$ cat src/rtl/uart_rx.sv
// UART receiver: start bit, 8 data bits MSB first, optional parity, one or two stop bits.
// Define UART_RX_PARITY_EN to build the parity state and checker; otherwise PARITY_ERR is tied low.
module uart_rx (
    input  logic       Clock,
    input  logic       Reset,
    input  logic [7:0] MODOS_DE_OPERACAO,
    input  logic       RX_IN,
    output logic [7:0] DATA,
    output logic       DATA_VALID,
    output logic       PARITY_ERR,
    output logic       FRAME_ERR,
    output logic       RTS
);

    typedef enum logic [2:0] {
        S_IDLE   = 3'd0,
        S_START  = 3'd1,
        S_DATA   = 3'd2,
`ifdef UART_RX_PARITY_EN
        S_PARITY = 3'd3,
`endif
        S_STOP1  = 3'd4,
        S_STOP2  = 3'd5,
        S_DONE   = 3'd6,
        S_BREAK  = 3'd7
    } state_t;

    state_t      state_q, state_d;
    logic        sync1_q, sync2_q;
    logic        rx_s;
    logic [15:0] div_s, half_s;
    logic [15:0] cnt_q, cnt_d;
    logic        sample_s;
    logic [2:0]  bit_idx_q, bit_idx_d;
    logic [7:0]  shift_q, shift_d;
    logic [7:0]  data_q, data_d;
    logic        ferr_q, ferr_d;
    logic        frame_err_q, frame_err_d;
    logic        data_valid_q, data_valid_d;
    logic        rts_q, rts_d;
    logic        unused_mode_s;

`ifdef UART_RX_PARITY_EN
    logic        perr_q, perr_d;
    logic        parity_err_q, parity_err_d;

    function automatic logic parity_calc(input logic [7:0] d, input logic odd);
        return (^d) ^ odd;
    endfunction

    assign unused_mode_s = ^MODOS_DE_OPERACAO[4:2];
`else
    assign unused_mode_s = ^{MODOS_DE_OPERACAO[4:2], MODOS_DE_OPERACAO[1:0]};
`endif

    assign rx_s = sync2_q;

    // Two-flop synchronizer for the asynchronous serial line (idles high).
    always_ff @(posedge Clock) begin
        if (Reset) begin
            sync1_q <= 1'b1;
            sync2_q <= 1'b1;
        end else begin
            sync1_q <= RX_IN;
            sync2_q <= sync1_q;
        end
    end

    // Baud divider selection from the operating-mode word.
    always_comb begin
        case (MODOS_DE_OPERACAO[7:6])
            2'b00:   div_s = 16'd10416;
            2'b01:   div_s = 16'd5208;
            2'b10:   div_s = 16'd2604;
            default: div_s = 16'd868;
        endcase
    end

    assign half_s = {1'b0, div_s[15:1]};
    // >= rather than == keeps the counter bounded if the mode changes mid-frame.
    assign sample_s = (cnt_q >= div_s);

    // Next-state, datapath and output computation for the receive FSM.
    always_comb begin
        state_d      = state_q;
        cnt_d        = cnt_q + 16'd1;
        bit_idx_d    = bit_idx_q;
        shift_d      = shift_q;
        data_d       = data_q;
        ferr_d       = ferr_q;
        frame_err_d  = frame_err_q;
        data_valid_d = 1'b0;
`ifdef UART_RX_PARITY_EN
        perr_d       = perr_q;
        parity_err_d = parity_err_q;
`endif
        case (state_q)
            S_IDLE: begin
                cnt_d = 16'd0;
                if (!rx_s) begin
                    state_d = S_START;
                end else begin
                    state_d = S_IDLE;
                end
            end
            S_START: begin
                if (cnt_q >= half_s) begin
                    cnt_d = 16'd0;
                    if (rx_s) begin
                        state_d = S_IDLE;
                    end else begin
                        state_d   = S_DATA;
                        bit_idx_d = 3'd7;
                        ferr_d    = 1'b0;
`ifdef UART_RX_PARITY_EN
                        perr_d    = 1'b0;
`endif
                    end
                end else begin
                    state_d = S_START;
                end
            end
            S_DATA: begin
                if (sample_s) begin
                    cnt_d              = 16'd0;
                    shift_d[bit_idx_q] = rx_s;
                    if (bit_idx_q == 3'd0) begin
`ifdef UART_RX_PARITY_EN
                        if (MODOS_DE_OPERACAO[0]) begin
                            state_d = S_PARITY;
                        end else begin
                            state_d = S_STOP1;
                        end
`else
                        state_d = S_STOP1;
`endif
                    end else begin
                        bit_idx_d = bit_idx_q - 3'd1;
                    end
                end else begin
                    state_d = S_DATA;
                end
            end
`ifdef UART_RX_PARITY_EN
            S_PARITY: begin
                if (sample_s) begin
                    cnt_d   = 16'd0;
                    perr_d  = (parity_calc(shift_q, MODOS_DE_OPERACAO[1]) != rx_s);
                    state_d = S_STOP1;
                end else begin
                    state_d = S_PARITY;
                end
            end
`endif
            S_STOP1: begin
                if (sample_s) begin
                    cnt_d = 16'd0;
                    if (!rx_s) begin
                        ferr_d = 1'b1;
                    end else begin
                        ferr_d = ferr_q;
                    end
                    if (!MODOS_DE_OPERACAO[5]) begin
                        state_d = S_STOP2;
                    end else begin
                        state_d = S_DONE;
                    end
                end else begin
                    state_d = S_STOP1;
                end
            end
            S_STOP2: begin
                if (sample_s) begin
                    cnt_d   = 16'd0;
                    state_d = S_DONE;
                    if (!rx_s) begin
                        ferr_d = 1'b1;
                    end else begin
                        ferr_d = ferr_q;
                    end
                end else begin
                    state_d = S_STOP2;
                end
            end
            S_DONE: begin
                cnt_d        = 16'd0;
                data_d       = shift_q;
                frame_err_d  = ferr_q;
                data_valid_d = 1'b1;
`ifdef UART_RX_PARITY_EN
                parity_err_d = perr_q;
`endif
                // A stop bit seen low may be a held break; wait for the line to recover.
                if (ferr_q) begin
                    state_d = S_BREAK;
                end else begin
                    state_d = S_IDLE;
                end
            end
            S_BREAK: begin
                cnt_d = 16'd0;
                if (rx_s) begin
                    state_d = S_IDLE;
                end else begin
                    state_d = S_BREAK;
                end
            end
            default: begin
                cnt_d   = 16'd0;
                state_d = S_IDLE;
            end
        endcase
        rts_d = (state_d == S_IDLE);
    end

    // State and output registers; Reset aborts any frame in progress.
    always_ff @(posedge Clock) begin
        if (Reset) begin
            state_q      <= S_IDLE;
            cnt_q        <= 16'd0;
            bit_idx_q    <= 3'd0;
            shift_q      <= 8'h00;
            data_q       <= 8'h00;
            ferr_q       <= 1'b0;
            frame_err_q  <= 1'b0;
            data_valid_q <= 1'b0;
            rts_q        <= 1'b0;
`ifdef UART_RX_PARITY_EN
            perr_q       <= 1'b0;
            parity_err_q <= 1'b0;
`endif
        end else begin
            state_q      <= state_d;
            cnt_q        <= cnt_d;
            bit_idx_q    <= bit_idx_d;
            shift_q      <= shift_d;
            data_q       <= data_d;
            ferr_q       <= ferr_d;
            frame_err_q  <= frame_err_d;
            data_valid_q <= data_valid_d;
            rts_q        <= rts_d;
`ifdef UART_RX_PARITY_EN
            perr_q       <= perr_d;
            parity_err_q <= parity_err_d;
`endif
        end
    end

    assign DATA       = data_q;
    assign DATA_VALID = data_valid_q;
    assign FRAME_ERR  = frame_err_q;
    assign RTS        = rts_q;
`ifdef UART_RX_PARITY_EN
    assign PARITY_ERR = parity_err_q;
`else
    assign PARITY_ERR = 1'b0;
`endif

endmodule

$ cat config.mk
export PLATFORM = ihp-sg13g2
export DESIGN_NAME = uart_rx
export DESIGN_NICKNAME = d
export VERILOG_FILES = /design/src/rtl/uart_rx.sv
export SDC_FILE = /design/constraint.sdc
export NUM_CORES = 1
export LEC_CHECK = 0
export BUFFER_PORTS_ARGS = -buffer_cell sg13g2_buf_1
export CORE_ASPECT_RATIO = 0.9
export CORE_UTILIZATION = 60
export DETAILED_ROUTE_END_ITERATION = 8
export PLACE_DENSITY = 0.8
export SYNTH_ARGS = -nofsm -noshare
export SYNTH_HDL_FRONTEND = slang
export SYNTH_SLANG_ARGS = --single-unit
$ cat constraint.sdc
create_clock -name Clock -period 2.3 [get_ports Clock]
set_clock_uncertainty 0.1 [all_clocks]
set_input_delay 0.46 -clock Clock [delete_from_list [all_inputs] [get_ports Clock]]
set_output_delay 0.46 -clock Clock [all_outputs]
set_load 0.005 [all_outputs]
* After elaboration in Yosys (flattened, before gate mapping)
Index checks and enable logic that the tools add are counted.
** Storage, ports and cells
- Register bits :: 44
- Input bits :: 11
- Output and inout bits :: 12
- Logic and storage cells :: 72
** Operators by class
- $add $sub $neg :: 2
- $lt $le $gt $ge :: 4
- Equal/unequal tests :: 14
- Mux-type cells :: 29
- Reductions and logical operators :: 12
** Operators by type and width (number)
- $pmux 14 s3 :: 1
- $mux 16 :: 2
- $pmux 16 s2 :: 1
- $mux 3 :: 10
- $pmux 3 s7 :: 1
- $add 16x1->16 const B :: 1
- $ge 16x15->1 :: 1
- $ge 16x16->1 :: 1
- $eq 3x3->1 const B :: 4
- $ne 2x2->1 const B :: 5
- $reduce_and 5->1 :: 2
- $logic_not 3->1 :: 3
- $bwmux 8 :: 1
- $mux 1 :: 7
- $mux 2 :: 3
- $pmux 3 s2 :: 1
- $lt 3x4->1 const B :: 1
- $reduce_bool 2->1 :: 2
- $demux 1 s3 :: 1
- $eq 3x1->1 const B :: 1
- $eq 3x2->1 const B :: 1
- $ge 3x1->1 const B :: 1
- $reduce_or 3->1 :: 1
- $sub 3x1->3 const B :: 1
- 8 further kinds :: 8

* Depth between registers and ports, before layout
- Depth after elaboration :: 6
- Depth in mapped cells :: 10
- Gate-level depth less buffers :: 7

* Least setup slack after synthesis
Ideal clock, no wire load.
- Path type :: input to register
- Start :: in MODOS_DE_OPERACAO[7]
- End :: reg shift_q[3]
- Arrival :: 1555 ps
- Data required time :: 2078 ps
- Slack :: 523 ps
- Stages on the path :: 9
- Path buffers :: 2
- Path through :: buf_8 nand2b_2 or3_1 a22oi_1 and3_1 a22oi_1 buf_4 nor4_2 mux2_1
** Between the ends
- Cells in the longest elaborated chain, start to end :: 4
** RTL lines
- start: declaration :: RTL line 6 : input logic [7:0] MODOS_DE_OPERACAO,
- $eq 2x2->1 (tied with other cells) :: RTL line 71 : case (MODOS_DE_OPERACAO[7:6])
- $pmux 14 s3 * :: RTL line 71
- $ge 16x16->1 * :: RTL line 81 : assign sample_s = (cnt_q >= div_s);
- $reduce_and 2->1 (no source line) *
- end signal: assignment :: RTL line 236 : shift_q <= shift_d;
- end: declaration :: RTL line 35 : logic [7:0] shift_q, shift_d;
Mark *: on every way between the ends. The rest lies on a longest branch, timed or not.
A chain may end at the register's enable or synchronous reset.

* Final worst setup path
Same ends and word-level chain as after synthesis.

==> flow_metrics.env <==
export IMPL_fmax_mhz=536
export IMPL_port_buffer_count=16
export IMPL_ys_seq_area_frac=0.442
export IMPL_rsz0062_at_grt="false"
export IMPL_cts_buffer_depth=2
export IMPL_design_core_area_um2=7320
export IMPL_overflow=0
export IMPL_clk_pin_slew_ns=0.05
export IMPL_die_area_um2=15200
export IMPL_tns_ns=0
export IMPL_ant_nets=0
export IMPL_hpwl_um=5670
export IMPL_die_h_um=119
export IMPL_die_w_um=128
export IMPL_cts_tree="built"
export IMPL_hold_violations=0
export IMPL_critPathMaxStageDelay_ns=0.19
export IMPL_irDropWorstVdd_v=0.00206
export IMPL_first_global_vias=2188
export IMPL_ys_types=33
export IMPL_cp_num_buf_inv=2
export IMPL_routed_wl_um=7240
export IMPL_crit_fanout=8
export IMPL_synth_warnings=1
export IMPL_grt_pass1_wl_um=12300
export IMPL_clock_sinks=42
export IMPL_worstMarginPinSlew_ns=0.335
export IMPL_start_util=0.637
export IMPL_grt_use_total=0.0719
export IMPL_clockRootBuffer="buf_4"
export IMPL_cts_buffers=9
export IMPL_area_growth_pct=11.7
export IMPL_worstPathRequired_ns=2.31
export IMPL_cap_violations=0
export IMPL_drv_fanout=0
export IMPL_cts_hold_buf=0
export IMPL_synth_cells=297
export IMPL_crit_type="in2reg"
export IMPL_cp_slowest_cell="a22oi_1"
export IMPL_drc=0
export IMPL_cp_depth=9
export IMPL_period_share=0.811
export IMPL_avgSynthCellArea_um2=15.7
export IMPL_n_tap_cell=0
export IMPL_pre_cts_ws_ns=0.223
export IMPL_gp_congestion=0.453
export IMPL_worst_slack_ns=0.434
export IMPL_synth_seq_cells=42
export IMPL_status="finished, final reports clean"
export IMPL_power_density_nw_per_um2=260
export IMPL_diodes=0
export IMPL_leakage_nw=145
export IMPL_pin_count=23
export IMPL_cp_end_kind="register"
export IMPL_drt_pass1_iterations=4
export IMPL_relSlewSlack=0.866
export IMPL_vias_per_cell=5.64
export IMPL_syn_area_um2=4660
export IMPL_detail_route_iter0_violations=126
export IMPL_setup_viol=0
export IMPL_slew_violations=0
export IMPL_cpLargestDelayFamily="simple AND/OR/NAND/NOR gates"
export IMPL_antenna_found_initial=0
export IMPL_fin_cells=377
export IMPL_grt_max_degree=9
export IMPL_nets=384
export IMPL_num_rows=21
export IMPL_cp_arrival_ns=1.87
export IMPL_place_inst=362
export IMPL_clock_latency_ns=0.23
export IMPL_min_path_cells=1
export IMPL_hold_class="reg2reg"
export IMPL_wire_per_inst_um=19.2
export IMPL_min_period_ns=1.87
export IMPL_worstSetupStartpointType="input pin"
export IMPL_path_cells="buf_1, nand2b_2, or3_1, a22oi_1, and3_1, a22oi_1, buf_1, nor4_2, mux2_1"
export IMPL_worst_r2r_path_depth=9
export IMPL_drive_gt1_frac=0.0716
export IMPL_via_count=2127
export IMPL_post_route_util=0.711
export IMPL_cts_htree_levels=3
export IMPL_cts_setup_buffers=0
export IMPL_cts_resized=0
## metal layers
metal   routed length, um  part of all wire  vias up  track usage
Metal1                  -                 -     1170            -
Metal2               3860              0.53      902        0.181
Metal3               3100              0.43       53        0.113
Metal4                248             0.034        2            0
Metal5                 31            0.0043        -            0
## logic make-up after synthesis
family          share of synthesized area
simple gates                        0.287
other cells                       0.00312
xor+xnor                           0.0405
compound gates                      0.124
mux                                0.0428
buf+inv                            0.0604
flops                               0.442
## sequential cells by signal (all words and copies together), names as in the netlist, 3 cells and up
| name | count |
|---|---|
| DATA | 8 |
| bit_idx_q | 3 |
| cnt_q | 14 |
| shift_q | 8 |
| state_q | 3 |
## worst paths after layout
kind	slack (ns)	startpoint	to
worst max-delay path	0.43	MODOS_DE_OPERACAO[7]	shift_q[3]$_SDFFE_PP0P_
worst min-delay path	0.18	sync1_q$_SDFF_PP1_	rx_s$_SDFF_PP1_
worst max register to register	0.46	cnt_q[9]$_SDFF_PP0_	shift_q[3]$_SDFFE_PP0P_
worst min register to register	0.18	sync1_q$_SDFF_PP1_	rx_s$_SDFF_PP1_
## stage by stage
step                      hold slack (ns)  power, mW  area, um^2
after global routing                0.186       1.40        5200
after detailed placement            0.171       1.05        5040
final                               0.180       1.35        5200
after floorplan                     0.166       1.04        4960
after global placement              0.169       1.05        5040
after CTS                           0.180       1.36        5200
## synthesized netlist by cell type, drive strengths merged
cell	number	area [um^2]
nor2b	11	99.8
or2	8	72.6
o21ai	15	136
tiehi	1	7.26
nor4	6	76.2
tielo	1	7.26
mux2	11	200
a221oi	8	116
nor2	28	240
a21o	3	38.1
and2	11	99.8
a21oi	27	245
dfrbpq	42	2060
nor3	9	118
a22oi	4	43.4
nand2b	13	123
and3	4	50.8
inv	12	65.3
xor2	4	58.1
xnor2	9	131
nand2	31	225
nand4	8	87.1
or3	4	50.8
nand3	9	81.6
and4	1	14.5
buf	17	216
## final cells by class
cell class                      instances  area [um^2]
Tie cell                               43          312
Sequential cell                        42         2060
Inverter                               12         65.3
Multi-Input combinational cell        224         2310
Clock buffer                            9          131
Clock inverter                          6         32.7
Timing Repair Buffer                   41          299
Fill cell                             381         2110
## where the power goes
part | internal, mW | switching (mW) | total [mW]
logic | 0.0141 | 0.0344 | 0.0485
registers | 0.987 | 0.00210 | 0.989
clock network | 0.151 | 0.164 | 0.316
total | 1.15 | 0.201 | 1.35
## worst reg2reg max path: stages, from the launching register on
cell and delay (ns):
dfrbpq_1 0.23, buf_1 0.16, and2_1 0.12, nand4_1 0.11, a22oi_1 0.21, and3_1 0.18, a22oi_1 0.12, buf_1 0.18
nor4_2 0.13, mux2_1 0.19
## placed cells by master (no fill, tap or decap), drive strengths merged, types with 9 or more instances in the layout
cell,netlist,final
a21oi,27,27
and2,11,11
buf,17,50
dfrbpq,42,42
inv,12,18
mux2,11,11
nand2,31,31
nand2b,13,13
nand3,9,9
nor2,28,28
nor2b,11,11
nor3,9,9
o21ai,15,15
tiehi,1,42
xnor2,9,9
Power figures use the tool's default switching activity.
